<file path="src/rtl/adder_arb_pkg.sv">
`default_nettype none
// ============================================================================
//  Module      : adder_arb_pkg
//  Description : Shared types and helpers for the adder arbiter slice.
//                - state_e : result-register occupancy (EMPTY / FULL)
//                - id_w(n) : width of a requester index, never less than 1
//  Revision    : 1.0  initial release
// ============================================================================
package adder_arb_pkg;

    typedef enum logic [0:0] {
        ST_EMPTY = 1'b0,
        ST_FULL  = 1'b1
    } state_e;

    function automatic int id_w(input int n);
        return (n <= 2) ? 1 : $clog2(n);
    endfunction

endpackage
`default_nettype wire

</file>
<file path="src/rtl/rr_arbiter.sv">
`default_nettype none
// ============================================================================
//  Module      : rr_arbiter
//  Description : Combinational round-robin picker. Searches req upward from
//                ptr, wrapping N-1 -> 0, and grants the first set bit.
//  Ports       : req     [N]    request vector
//                ptr     [IDW]  search start index (always < N)
//                en             grant allowed this cycle
//                gnt     [N]    one-hot grant (all zero when en=0)
//                gnt_idx [IDW]  index of the granted bit (0 when none)
//  Revision    : 1.0  initial release
// ============================================================================
module rr_arbiter
    import adder_arb_pkg::*;
#(
    parameter int N = 4
) (
    input  logic [N-1:0]           req,
    input  logic [id_w(N)-1:0]     ptr,
    input  logic                   en,
    output logic [N-1:0]           gnt,
    output logic [id_w(N)-1:0]     gnt_idx
);

    localparam int c_IDW = id_w(N);

    int               w_j;
    logic [c_IDW-1:0] w_jv;
    logic             w_found;

    always_comb begin
        gnt     = '0;
        gnt_idx = '0;
        w_found = 1'b0;
        w_j     = 0;
        w_jv    = '0;
        for (int i = 0; i < N; i++) begin
            // Candidate index (ptr + i) mod N; ptr < N so one subtract suffices.
            w_j = int'(ptr) + i;
            if (w_j >= N) begin
                w_j = w_j - N;
            end
            w_jv = c_IDW'(w_j);
            if (en && !w_found && req[w_jv]) begin
                gnt[w_jv] = 1'b1;
                gnt_idx   = w_jv;
                w_found   = 1'b1;
            end
        end
    end

endmodule
`default_nettype wire

</file>
<file path="src/rtl/adder_arbiter.sv">
`default_nettype none
// ============================================================================
//  Module      : adder_arbiter
//  Description : Shares one WIDTH-bit adder between NREQ requesters. Round-
//                robin grant, valid/ready on both sides, single-entry
//                registered result tagged with the requester index.
//  Ports       : clk, rst                synchronous active-high reset
//                req_valid/req_ready     per-requester handshake (one-hot)
//                req_a/req_b             packed operands, i at [i*W +: W]
//                resp_valid/resp_ready   result handshake
//                resp_id/resp_sum/resp_carry  registered result
//                resp_ovf                signed overflow (ADDER_ARB_OVF_EN)
//  Config      : define ADDER_ARB_OVF_EN to add the resp_ovf port/logic.
//  Revision    : 1.0  initial release
// ============================================================================
module adder_arbiter
    import adder_arb_pkg::*;
#(
    parameter int WIDTH = 32,
    parameter int NREQ  = 4
) (
    input  logic                      clk,
    input  logic                      rst,
    input  logic [NREQ-1:0]           req_valid,
    output logic [NREQ-1:0]           req_ready,
    input  logic [NREQ*WIDTH-1:0]     req_a,
    input  logic [NREQ*WIDTH-1:0]     req_b,
    output logic                      resp_valid,
    input  logic                      resp_ready,
    output logic [id_w(NREQ)-1:0]     resp_id,
    output logic [WIDTH-1:0]          resp_sum,
    output logic                      resp_carry
`ifdef ADDER_ARB_OVF_EN
    ,
    output logic                      resp_ovf
`endif
);

    localparam int c_IDW = id_w(NREQ);

    state_e              state_q, state_d;
    logic [c_IDW-1:0]    ptr_q, ptr_d;
    logic [c_IDW-1:0]    id_q;
    logic [WIDTH-1:0]    sum_q;
    logic                carry_q;

    logic                w_can_accept;
    logic                w_accept;
    logic [NREQ-1:0]     w_gnt;
    logic [c_IDW-1:0]    w_gnt_idx;
    logic [WIDTH-1:0]    w_a_arr [NREQ];
    logic [WIDTH-1:0]    w_b_arr [NREQ];
    logic [WIDTH-1:0]    w_a_sel, w_b_sel;
    logic [WIDTH:0]      w_sum;

    // Register may be refilled in the same cycle it drains; reset blocks grants.
    assign w_can_accept = ((state_q == ST_EMPTY) || resp_ready) && !rst;

    rr_arbiter #(.N(NREQ)) u_rr (
        .req     (req_valid),
        .ptr     (ptr_q),
        .en      (w_can_accept),
        .gnt     (w_gnt),
        .gnt_idx (w_gnt_idx)
    );

    assign req_ready = w_gnt;
    assign w_accept  = |w_gnt;

    generate
        for (genvar g = 0; g < NREQ; g++) begin : g_unpack
            assign w_a_arr[g] = req_a[g*WIDTH +: WIDTH];
            assign w_b_arr[g] = req_b[g*WIDTH +: WIDTH];
        end
    endgenerate

    assign w_a_sel = w_a_arr[w_gnt_idx];
    assign w_b_sel = w_b_arr[w_gnt_idx];
    assign w_sum   = {1'b0, w_a_sel} + {1'b0, w_b_sel};

    // ---------------- FSM and round-robin pointer ----------------
    always_ff @(posedge clk) begin
        if (rst) begin
            state_q <= ST_EMPTY;
            ptr_q   <= '0;
        end else begin
            state_q <= state_d;
            ptr_q   <= ptr_d;
        end
    end

    always_comb begin
        state_d = state_q;
        ptr_d   = ptr_q;
        if (w_accept) begin
            state_d = ST_FULL;
            ptr_d   = (w_gnt_idx == c_IDW'(NREQ - 1)) ? '0 : w_gnt_idx + 1'b1;
        end else if ((state_q == ST_FULL) && resp_ready) begin
            state_d = ST_EMPTY;
        end
    end

    // ---------------- Result register ----------------
    // Loaded only on accept, so fields hold while stalled and after draining.
    always_ff @(posedge clk) begin
        if (rst) begin
            id_q    <= '0;
            sum_q   <= '0;
            carry_q <= 1'b0;
        end else if (w_accept) begin
            id_q    <= w_gnt_idx;
            sum_q   <= w_sum[WIDTH-1:0];
            carry_q <= w_sum[WIDTH];
        end
    end

`ifdef ADDER_ARB_OVF_EN
    logic ovf_q;
    logic w_ovf;

    // Same-sign operands producing a result of the other sign.
    assign w_ovf = (w_a_sel[WIDTH-1] == w_b_sel[WIDTH-1]) &&
                   (w_sum[WIDTH-1] != w_a_sel[WIDTH-1]);

    always_ff @(posedge clk) begin
        if (rst) begin
            ovf_q <= 1'b0;
        end else if (w_accept) begin
            ovf_q <= w_ovf;
        end
    end

    assign resp_ovf = ovf_q;
`endif

    assign resp_valid = (state_q == ST_FULL);
    assign resp_id    = id_q;
    assign resp_sum   = sum_q;
    assign resp_carry = carry_q;

endmodule
`default_nettype wire

</file>
<file path="config.mk">
export PLATFORM = asap7
export DESIGN_NAME = adder_arbiter
export DESIGN_NICKNAME = d
export VERILOG_FILES = /design/src/rtl/adder_arb_pkg.sv /design/src/rtl/rr_arbiter.sv /design/src/rtl/adder_arbiter.sv
export SDC_FILE = /design/constraint.sdc
export NUM_CORES = 1
export LEC_CHECK = 0
export ABC_AREA = 1
export CAP_MARGIN = 5
export CORE_MARGIN = 2
export CORE_UTILIZATION = 40
export CORNER = TC
export DETAILED_ROUTE_END_ITERATION = 8
export DONT_BUFFER_PORTS = 1
export HOLD_SLACK_MARGIN = 10.0
export MAX_ROUTING_LAYER = M5
export SYNTH_ARGS = -nofsm -noshare
export SYNTH_HDL_FRONTEND = slang
export SYNTH_SLANG_ARGS = --single-unit
</file>
<file path="constraint.sdc">
# times in ps, capacitances in fF
create_clock -name clk -period 950 [get_ports clk]
set_clock_uncertainty 15 [all_clocks]
set_input_delay 47.5 -clock clk [delete_from_list [all_inputs] [get_ports clk]]
set_output_delay 47.5 -clock clk [all_outputs]
set_load 0.5 [all_outputs]
</file>
======== Word level (Yosys, flattened, before mapping) ========
Index checks and enable logic that the tools add are counted.
W data, S select, Z words.
word-level totals
  flip-flop bits (word level) ............. 38
  input bits .............................. 263
  word-level logic and storage cells ...... 93
operators by class
  add/subtract/negate cells ............... 9
  magnitude comparators ................... 13
  equal/unequal tests ..................... 1
  muxes and demuxes ....................... 40
  bitwise logic cells ..................... 5
  reductions and logical operators ........ 20
operator list
  cell                   count
  $bmux W32 S2           2
  $mux W32               4
  $add A32 B32 Y33       1
  $mux W2                9
  $mux W4                4
  $logic_and A1 B1 Y1    13
  $mux W1                13
  $ge A3 B3 Y1 const B   4
  $lt A2 B3 Y1 const B   4
  $or A4 B4 Y4           3
  $bmux W1 S2            4
  $demux W1 S2           4
  $ge A2 B1 Y1 const B   4
  $sub A2 B1 Y2 const B  4
  $add A2 B2 Y3 const B  2
  $logic_not A1 Y1       4
  $reduce_or A4 Y1       1
  $add A2 B1 Y3 const B  1
  $ge A2 B3 Y1 const B   1
  $not A2 Y3             1
  $add A2 B1 Y2 const B  1
  $eq A2 B2 Y1 const B   1
  $reduce_bool A2 Y1     1
  $logic_or A1 B1 Y1     1
  $not A1 Y1             1

======== Depth between registers and ports, before layout ========
Gate-level depths: netlist of run 1.
  depth after elaboration ................. 23
  mapped depth ............................ 24

======== Hierarchy ========
A second synthesis of run 1 with hierarchy kept.
second synthesis, totals
  cell total of the unflattened synthesis .. 1244
  area, all modules ....................... 131.745 sq um
by module, submodules not included
  module         instances  cells an instance  area each (sq um)
  adder_arbiter  1          1156               121.685
  rr_arbiter     1          88                 10.060

======== Worst setup path after synthesis of run 1 ========
No wires, ideal clock.
  path kind ............................... reg-to-reg
  start ................................... register ptr_q[0]
  end ..................................... register sum_q[22], in the netlist resp_sum[22]
  setup time .............................. 20.7 ps
  data arrival time ....................... 560.7 ps
  setup slack ............................. 353.6 ps
  cell stages (with the launch flop) ...... 24
  path buffers ............................ 3
  clock period less this slack ............ 596.4 ps
  cell sequence ........................... DFFHQNx1 BUFx6f XOR2x2 NOR2x1 NOR2x1 NAND2x2 NOR2x1 NAND2x1 NAND2x2 INVx2 BUFx6f BUFx3 AOI21x1 OAI22x1 INVx1 FAx1 INVx1 OAI21x1 AOI21x1 AOI21x1 OAI21x1 AND2x2 OAI21x1 AOI21x1
between the ends
  longest elaborated chain between the ends .. 23
  elaborated cells between the ends (all ways) .. 76
  those cells by class .................... add/sub (8); order compare (12); mux (37); bitwise (4); reduce/logical (15)
RTL lines
  item                                           RTL line                                  source
  start: declaration                             adder_arbiter.sv:42                       logic [c_IDW-1:0] ptr_q, ptr_d;
  start signal: assignment                       adder_arbiter.sv:88                       ptr_q <= ptr_d;
  $ge A2 B3 Y1 or $sub A2 B1 Y2 (tied branches)  rr_arbiter.sv:40, rr_arbiter.sv:41
  $mux W2                                        rr_arbiter.sv:40                          if (w_j >= N) begin
  $bmux W1 S2                                    rr_arbiter.sv:44                          if (en && !w_found && req[w_jv]) begin
  $mux W1 (implied by the code)                  rr_arbiter.sv:44
  $logic_and A1 B1 Y1                            rr_arbiter.sv:44
  $mux W1                                        rr_arbiter.sv:44
  $logic_not A1 Y1                               rr_arbiter.sv:44
  $logic_and A1 B1 Y1 (2 in series)              rr_arbiter.sv:44
  [... 4 more ...]                               -
  $mux W1                                        rr_arbiter.sv:44
  $logic_not A1 Y1                               rr_arbiter.sv:44
  $logic_and A1 B1 Y1 (2 in series)              rr_arbiter.sv:44
  $mux W2                                        rr_arbiter.sv:44
  $not A2 Y3 (implied by the code)               adder_arbiter.sv:77, adder_arbiter.sv:78
  $bmux W32 S2 (on tied branches)                adder_arbiter.sv:77, adder_arbiter.sv:78
  $mux W32 (on tied branches) (2 in series)      adder_arbiter.sv:77, adder_arbiter.sv:78
  $add A32 B32 Y33                               adder_arbiter.sv:79                       assign w_sum = {1'b0, w_a_sel} + {1'b0, w_b_sel};
  end signal: assignment                         adder_arbiter.sv:112                      sum_q <= w_sum[WIDTH-1:0];
  end: declaration                               adder_arbiter.sv:44                       logic [WIDTH-1:0] sum_q;
Parallel ways exist; a longest one is shown, timed or not. The select of a mux whose other input is x is not followed.
A chain may end at the register's enable or synchronous reset.

======== Final worst setup path of run 1 ========
  start ................................... register ptr_q[0]
  end ..................................... register sum_q[24], in the netlist resp_sum[24]
Same word-level chain as after synthesis.

==> flow_summary.ini, run 1 <==
[timing]
worst_slew_pin_slew_ps = 256.6
rsz0062_at_grt = false
max_freq_mhz = 1201
setup_tns_ps = 0
final-hold-violation-count = 0
drv_slew = 0
period_minus_ws_final_ps = 832.8
setup_viol_count_final = 0
slew_headroom = 0.1981
min_period_over_period = 0.8766

[routing]
route.layer.m2.wl_um = 1388
remaining_drc_errors = 0
m3RoutedLength_um = 1658
drt_first_iter_violations = 221
detail-route-antenna-nets = 0
via_per_inst = 7.726
total_wirelength_um = 3839
via_count = 10090
wl_per_cell_um = 2.940
number_of_detailed_route_iterations_in_the_first_pass = 4
m4_layer_wire_length_in_the_routed_design_um = 455

[cells_and_area]
finalNetCount = 1435
layout_commonest_cell = AOI21x1
layout_common_cells = AOI21x1, NAND2x1, NOR2x1
filler_cells_inserted = 1825
finish.cell_count_without_fillers = 1306
layout-area-overhead-vs-synth_pct = 1.034
antenna_cells = 0
layout-drive-gt1-share = 0.1323

[critical_path]
endpoint_kind = register
arrival_ps = 864
worst_setup_path_start_kind = register
worst-setup-path-type = register to register
critical_path.max_fanout = 55
cp.required_ps = 982

[yosys]
netlist_area_um2 = 135.3
syn_area_per_cell_um2 = 0.1110
yosysUniqueCellTypes = 32
synth-seq-area-share = 0.08192
synth-seq-cells = 38
netlist_instances = 1219
ys_warn_count = 1
syn-num-nets = 1483

[hold_path]
hp-class = input port to register

[clocking]
ctsHtreeMaxLevel = 2
post_cts_setup_driven_buffer_insertion_count = 0
worstSkewPairLatency_ps = 57
cts_tree = done
cts.root.buffer_cell = BUFx4
hold_buffers = 3
postCtsResizedCells = 0
cts.reportedPaths.clkPinSlew_ps = 24
numClockSinks = 38
cts.path.max_buffers = 2
tritoncts.num_buffers = 5

[placed_design]
io_buffers = 0
post-dp-hpwl_um = 3305
post-place-cells = 1293
routabilityCongestion = 0.7008

[grt]
number_of_global_route_vias_before_repair = 9683
globalRouteOverflowTotal = 0
globalRouteTotalUtil = 0.1171
grt_first_pass_wirelength_um = 5681
grt_start_max_net_pins = 78

[die]
fp.dieH_um = 22.39
die-width_um = 22.39
floorplan.die_area_um2 = 501.2
start_util = 0.4084
boundaryPins = 303
core_region_area_um2 = 331.2
num_rows = 67

[flow_run]
drv.max_cap_violation_count = 0

[outcome]
outcome = finished clean
through the flow:
step / hold WS, ps / utilization / cell area [µm²] / setup slack (ps)
final: 23.40 / 0.4127 / 136.7 / 117.2
after global routing: 23.48 / 0.4127 / 136.7 / 82.94
after CTS: 22.17 / 0.4100 / 135.8 / 135.0
after detailed placement: 39.52 / 0.4064 / 134.6 / 134.2
after global placement: 37.81 / 0.4064 / 134.6 / 148.7
after floorplan: 36.38 / - / 135.3 / 353.6
worst paths after layout:
path / slack [ps] / to / cells after the start / start
setup reg to reg: 117 / resp_sum[24]$_SDFFE_PP0P_ / 21 / ptr_q[0]$_SDFFE_PP0P_
setup / recovery: 117 / resp_sum[24]$_SDFFE_PP0P_ / 21 / ptr_q[0]$_SDFFE_PP0P_
hold / removal: 23 / resp_valid$_SDFFE_PP0P_ / 4 / resp_ready
hold reg to reg: 39 / resp_sum[1]$_SDFFE_PP0P_ / 1 / resp_sum[1]$_SDFFE_PP0P_
critical path: stages (launching register included):
cell	delay, ps
DFFHQNx1	104
INVx2	40
NOR2x1	31
OAI21x1	18
AOI21x1	29
NAND2x2	18
OAI21x1	40
BUFx6f	49
INVx2	102
OAI21x1	43
AOI21x1	17
NOR2x1	30
XNOR2x2	50
NOR2x1	20
NAND2x1	22
NOR2x1	20
INVx1	13
NOR2x1	12
NAND2x1	16
NAND2x1	24
AOI21x1	14
AOI21x1	17
Yosys cell counts:
| cell type | instances | area share |
|---|---|---|
| OAI22x1 | 1 | 0.0011 |
| FAx1 | 1 | 0.0015 |
| XNOR2x2 | 25 | 0.030 |
| BUFx3 | 28 | 0.018 |
| NAND2x2 | 5 | 0.0054 |
| AND3x1 | 6 | 0.0039 |
| INVx1 | 107 | 0.035 |
| BUFx6f | 5 | 0.0054 |
| BUFx4f | 5 | 0.0043 |
| NOR2x1 | 171 | 0.11 |
| BUFx4 | 1 | 0.00075 |
| AOI21x1 | 232 | 0.20 |
| OA211x2 | 2 | 0.0017 |
| NAND2x1 | 193 | 0.12 |
| OR2x2 | 3 | 0.0019 |
| BUFx2 | 33 | 0.018 |
| OA21x2 | 31 | 0.023 |
| AO21x1 | 25 | 0.016 |
| NAND3x1 | 122 | 0.14 |
| BUFx5 | 2 | 0.0017 |
| AO22x1 | 1 | 0.00097 |
| INVx2 | 2 | 0.00086 |
| AND2x2 | 15 | 0.0097 |
| OAI21x1 | 108 | 0.093 |
| OR3x1 | 1 | 0.00065 |
| XOR2x2 | 43 | 0.051 |
| OR4x1 | 1 | 0.00075 |
| AND4x1 | 4 | 0.0030 |
| XOR2x1 | 3 | 0.0039 |
| AOI221x1 | 2 | 0.0030 |
| NOR3x1 | 3 | 0.0036 |
| DFFHQNx1 | 38 | 0.082 |
area by class of cell:
cell class                      count  area, µm²  share of cell area
Inverter                          109      4.841             0.03542
Timing Repair Buffer               19      2.960             0.02166
Clock inverter                      1    0.07290           0.0005334
Multi-Input combinational cell    998      112.9              0.8260
Tap cell                          134      3.907             0.02859
Sequential cell                    38      11.08             0.08108
Clock buffer                        7     0.9185            0.006721
registers in the layout (all words and copies together) (netlist names):
signal	cells
resp_sum	32
resp_carry	1
resp_valid	1
ptr_q	2
resp_id	2
cell families (layout without fill, tap and decap cells):
logic type      after synthesis  count (layout)  share of synthesized area
flops                        38              38                    0.08192
fa+ha+maj                     1               1                   0.001509
xor+xnor                     71              71                    0.08451
simple gates                524             524                     0.4090
compound gates              402             402                     0.3395
buf+inv                     183             136                    0.08354
routing by layer:
layer | track usage | vias up | share of wire
M6 | - | 0 | 0
M5 | 0.04408 | 0 | 0.088
M3 | 0.1650 | 612 | 0.43
M2 | 0.1895 | 5349 | 0.36
M7 | - | - | 0
M4 | 0.04440 | 205 | 0.12
M1 | - | 3924 | -
Power of run 1 is left out: the tool's default activity adds up to more than one toggle a clock period on the data nets, which glitch-free logic cannot reach.
==> inputs of run 2 (changes only) <==
--- a/config.mk
+++ b/config.mk
@@ -14,6 +14,7 @@
 export DONT_BUFFER_PORTS = 1
 export HOLD_SLACK_MARGIN = 10.0
 export MAX_ROUTING_LAYER = M5
+export PLACE_DENSITY = 0.67
 export SYNTH_ARGS = -nofsm -noshare
 export SYNTH_HDL_FRONTEND = slang
 export SYNTH_SLANG_ARGS = --single-unit
==> run 2 against run 1 <==
Global-route usage shrank 0.23 points; utilization shrank 0.30 points; non-clock buffer count grew 2; via count grew 0.80%; fmax grew 8.8%; wire length shrank 1.6%; register-to-register slack gained 67 ps; first-iteration DRC count shrank 23%; sequential share of layout area grew 0.058 points; setup slack gained 67 ps; final cell count grew 0.15%; count of clock-buffer cells in the layout shrank 1; critical endpoint is now resp_sum[20]$_SDFFE_PP0P_; highest routed layer unchanged.
==> flow_summary.ini, run 2 (synthesis results as in run 1) <==
[outcome]
outcome = finished clean

[clocking]
cts.root.buffer_cell = BUFx4
cts_tree = done
postCtsResizedCells = 0
tritoncts.num_buffers = 5
post_cts_setup_driven_buffer_insertion_count = 0
hold_buffers = 3
numClockSinks = 38
ctsHtreeMaxLevel = 2
worstSkewPairLatency_ps = 56
cts.reportedPaths.clkPinSlew_ps = 23
cts.path.max_buffers = 2

[grt]
grt_start_max_net_pins = 59
globalRouteTotalUtil = 0.1148
grt_first_pass_wirelength_um = 5564
globalRouteOverflowTotal = 0
number_of_global_route_vias_before_repair = 9688

[critical_path]
endpoint_kind = register
cp.required_ps = 979
arrival_ps = 795
timing.reg2reg.setup_slack_ps = 185
worst_setup_path_start_kind = register
critical_path.max_fanout = 50
worst-setup-path-type = register to register

[timing]
setup_viol_count_final = 0
min_period_over_period = 0.8058
final-hold-violation-count = 0
worst_slew_pin_slew_ps = 238.6
max_freq_mhz = 1306
setup_tns_ps = 0
period_minus_ws_final_ps = 765.5
drv_slew = 0
slew_headroom = 0.2544
rsz0062_at_grt = false

[routing]
via_per_inst = 7.776
drt_first_iter_violations = 170
number_of_detailed_route_iterations_in_the_first_pass = 4
total_wirelength_um = 3778
detail-route-antenna-nets = 0
via_count = 10170
wl_per_cell_um = 2.888
remaining_drc_errors = 0

[hold_path]
hp-class = input port to register

[cells_and_area]
filler_cells_inserted = 1724
layout_common_cells = AOI21x1, NAND2x1, NOR2x1
layout-area-overhead-vs-synth_pct = 0.3120
layout_commonest_cell = AOI21x1
largest_reg_flops = 32
finalNetCount = 1437
layout-drive-gt1-share = 0.1337
antenna_cells = 0

[placed_design]
io_buffers = 0
routabilityCongestion = 0.7082
post-dp-hpwl_um = 3267

[die]
fp.dieH_um = 22.39
core_region_area_um2 = 331.2
boundaryPins = 303
die-width_um = 22.39
start_util = 0.4084
floorplan.die_area_um2 = 501.2
num_rows = 67

[flow_run]
drv.max_cap_violation_count = 0
run 2: cell types whose count changed in the layout (fill, tap and decap cells not counted), sizes merged:
cell | previous run | this run
BUF | 26 | 27
INV | 110 | 111
run 2: critical path: stages (launching register included):
cell and delay, ps:
DFFHQNx1 103, INVx2 40, NOR2x1 31, OAI21x1 18
AOI21x1 29, NAND2x2 19, OAI21x1 63, NAND2x1 35
BUFx6f 35, INVx1 37, OR3x1 91, INVx2 126
AO21x1 57, AOI21x1 14
run 2: worst paths after layout:
kind,start,endpoint,cells past startpoint
setup / recovery,ptr_q[0]$_SDFFE_PP0P_,resp_sum[20]$_SDFFE_PP0P_,13
hold / removal,resp_ready,resp_valid$_SDFFE_PP0P_,4
hold reg to reg,resp_sum[1]$_SDFFE_PP0P_,resp_sum[1]$_SDFFE_PP0P_,1
setup reg to reg,ptr_q[0]$_SDFFE_PP0P_,resp_sum[20]$_SDFFE_PP0P_,13
run 2: routing by layer:
| metal | track usage | up-vias | routed length (µm) |
|---|---|---|---|
| M4 | 0.03895 | 212 | 442 |
| M7 | - | - | 0 |
| M1 | - | 3928 | - |
| M2 | 0.1918 | 5411 | 1377 |
| M3 | 0.1604 | 620 | 1627 |
| M5 | 0.04281 | 0 | 331 |
| M6 | - | 0 | 0 |
run 2: metrics by stage:
stage | std cells | area [µm²] | util | hold WS (ps) | setup WS [ps]
6_report | 1308 | 135.7 | 0.4097 | 24.88 | 184.5
5_1_grt | 1308 | 135.7 | 0.4097 | 25.37 | 158.3
4_1_cts | 1308 | 135.7 | 0.4097 | 24.65 | 197.8
3_5_place_dp | 1297 | 134.7 | 0.4067 | 39.01 | 195.9
3_3_place_gp | 1297 | 134.7 | 0.4067 | 37.79 | 217.1
2_1_floorplan | 1219 | 135.3 | - | 36.38 | 353.6
run 2: cell type report:
| class | count | area, µm² | share of cell area |
|---|---|---|---|
| clock buffers | 6 | 0.6269 | 0.004621 |
| repair buffers | 21 | 2.202 | 0.01623 |
| multi-input cells | 998 | 112.9 | 0.8319 |
| flip-flops and latches | 38 | 11.08 | 0.08167 |
| clock inverters | 2 | 0.1458 | 0.001075 |
| well taps | 134 | 3.907 | 0.02880 |
| inverters | 109 | 4.841 | 0.03568 |
Power of run 2 is left out for the same reason.
==> inputs of run 3 (changes only) <==
==> constraint.sdc (replaced) <==
# times in ps, capacitances in fF
create_clock -name clk -period 800 [get_ports clk]
set_clock_uncertainty 15 [all_clocks]
set_input_delay 40 -clock clk [delete_from_list [all_inputs] [get_ports clk]]
set_output_delay 40 -clock clk [all_outputs]
set_load 0.5 [all_outputs]
==> run 3 against run 2 <==
Register-to-register slack worse by 99 ps; wire length is 1.6% higher; worst hold slack worse by 7.9 ps; fmax is 7.1% higher; via count is 0.33% higher; largest cell class unchanged; design area is 1.2% higher; critical endpoint is now resp_sum[15]$_SDFFE_PP0P_.
==> flow_summary.ini, run 3 (synthesis results as in run 1) <==
[critical_path]
worst_setup_path_start_kind = register
worst-setup-path-type = register to register
ff_to_ff_start = ptr_q[0]$_SDFFE_PP0P_
timing.critical_path.from = ptr_q[0]$_SDFFE_PP0P_
endpoint_kind = register
critical_path.max_fanout = 34
cp.required_ps = 841
arrival_ps = 755

[clocking]
cts.root.buffer_cell = BUFx4
cts.path.max_buffers = 2
ctsHtreeMaxLevel = 2
numClockSinks = 38
worstSkewPairLatency_ps = 56
cts.reportedPaths.clkPinSlew_ps = 23
tritoncts.num_buffers = 5
cts_tree = done

[timing]
period_minus_ws_final_ps = 714.5
setup_viol_count_final = 0
max_freq_mhz = 1399
min_period_over_period = 0.8932
rsz0062_at_grt = false
final-hold-violation-count = 0
worst_slew_pin_slew_ps = 151.0
setup_tns_ps = 0
drv_slew = 0
slew_headroom = 0.5281

[cells_and_area]
layout-drive-gt1-share = 0.1418
largest_reg_flops = 32
layout_common_cells = AOI21x1, NAND2x1, NOR2x1
finalNetCount = 1449
antenna_cells = 0
layout-area-overhead-vs-synth_pct = 1.498
layout_commonest_cell = AOI21x1

[placed_design]
io_buffers = 0
routabilityCongestion = 0.6622
post-dp-hpwl_um = 3357

[die]
num_rows = 67
core_region_area_um2 = 331.2
boundaryPins = 303
die-width_um = 22.39
fp.dieH_um = 22.39
floorplan.die_area_um2 = 501.2
start_util = 0.4084

[routing]
drt_first_iter_violations = 148
via_per_inst = 7.737
m4_layer_wire_length_in_the_routed_design_um = 462
dr.max_layer_used = M5
via_count = 10210
total_wirelength_um = 3838
detail-route-antenna-nets = 0
route.layer.m2.wl_um = 1387
number_of_detailed_route_iterations_in_the_first_pass = 4
m3RoutedLength_um = 1685
wl_per_cell_um = 2.910
remaining_drc_errors = 0

[grt]
grt_start_max_net_pins = 41
grt_first_pass_wirelength_um = 5626
globalRouteTotalUtil = 0.1166
globalRouteOverflowTotal = 0
number_of_global_route_vias_before_repair = 9603

[flow_run]
drv.max_cap_violation_count = 0

[hold_path]
hp-class = input port to register
holdCritStartpoint = resp_ready

[outcome]
outcome = finished clean
## run 3: final timing paths
check	depth (start not counted)	slack, ps	endpoint
worst min-delay path	4	17	resp_valid$_SDFFE_PP0P_
worst max register to register	18	85	resp_sum[15]$_SDFFE_PP0P_
worst min register to register	1	39	resp_sum[1]$_SDFFE_PP0P_
worst max-delay path	18	85	resp_sum[15]$_SDFFE_PP0P_
## run 3: metrics by stage
step	hold WS (ps)	cells	instance area (µm²)	setup slack [ps]	utilization
after global routing	15.15	1319	137.3	60.52	0.4146
after detailed placement	38.86	1309	136.1	97.42	0.4111
final	16.95	1319	137.3	85.45	0.4146
after CTS	16.58	1319	137.3	97.62	0.4146
after global placement	38.29	1309	136.1	105.1	0.4111
after floorplan	36.38	1219	135.3	203.6	-
## run 3: cell type report
| type | count | area [µm²] |
|---|---|---|
| sequential | 38 | 11.08 |
| multi-input combinational | 998 | 112.9 |
| clock buffer | 7 | 0.9185 |
| fill | 1741 | 193.9 |
| tap | 134 | 3.907 |
| timing repair buffer | 33 | 3.660 |
| inverter | 109 | 4.841 |
## run 3: routing by layer
metal	vias up	global-route usage
M7	-	-
M6	0	-
M5	0	0.03933
M4	210	0.04363
M3	649	0.1666
M2	5397	0.1902
M1	3949	-
## run 3: timing repair
action | in CTS | in global routing
hold buffers | 3 | 0
gates resized for setup | 0 | 0
endpoints found under the hold margin | 19 | 0
setup buffers | 0 | 0
## run 3: worst max-delay path: stages (launching register included)
cell      delay [ps]
DFFHQNx1          97
INVx2             44
NOR2x1            30
OAI21x1           21
AOI21x1           22
AOI21x1           23
OAI21x1           21
BUFx10            32
BUFx6f            60
NAND3x1           27
AOI21x1           18
NOR2x1            32
XOR2x2            39
NAND2x1           27
NOR2x1            28
AOI21x1           30
OAI21x1           31
XOR2x1            32
OA21x2            25
Power of run 3 is left out for the same reason.
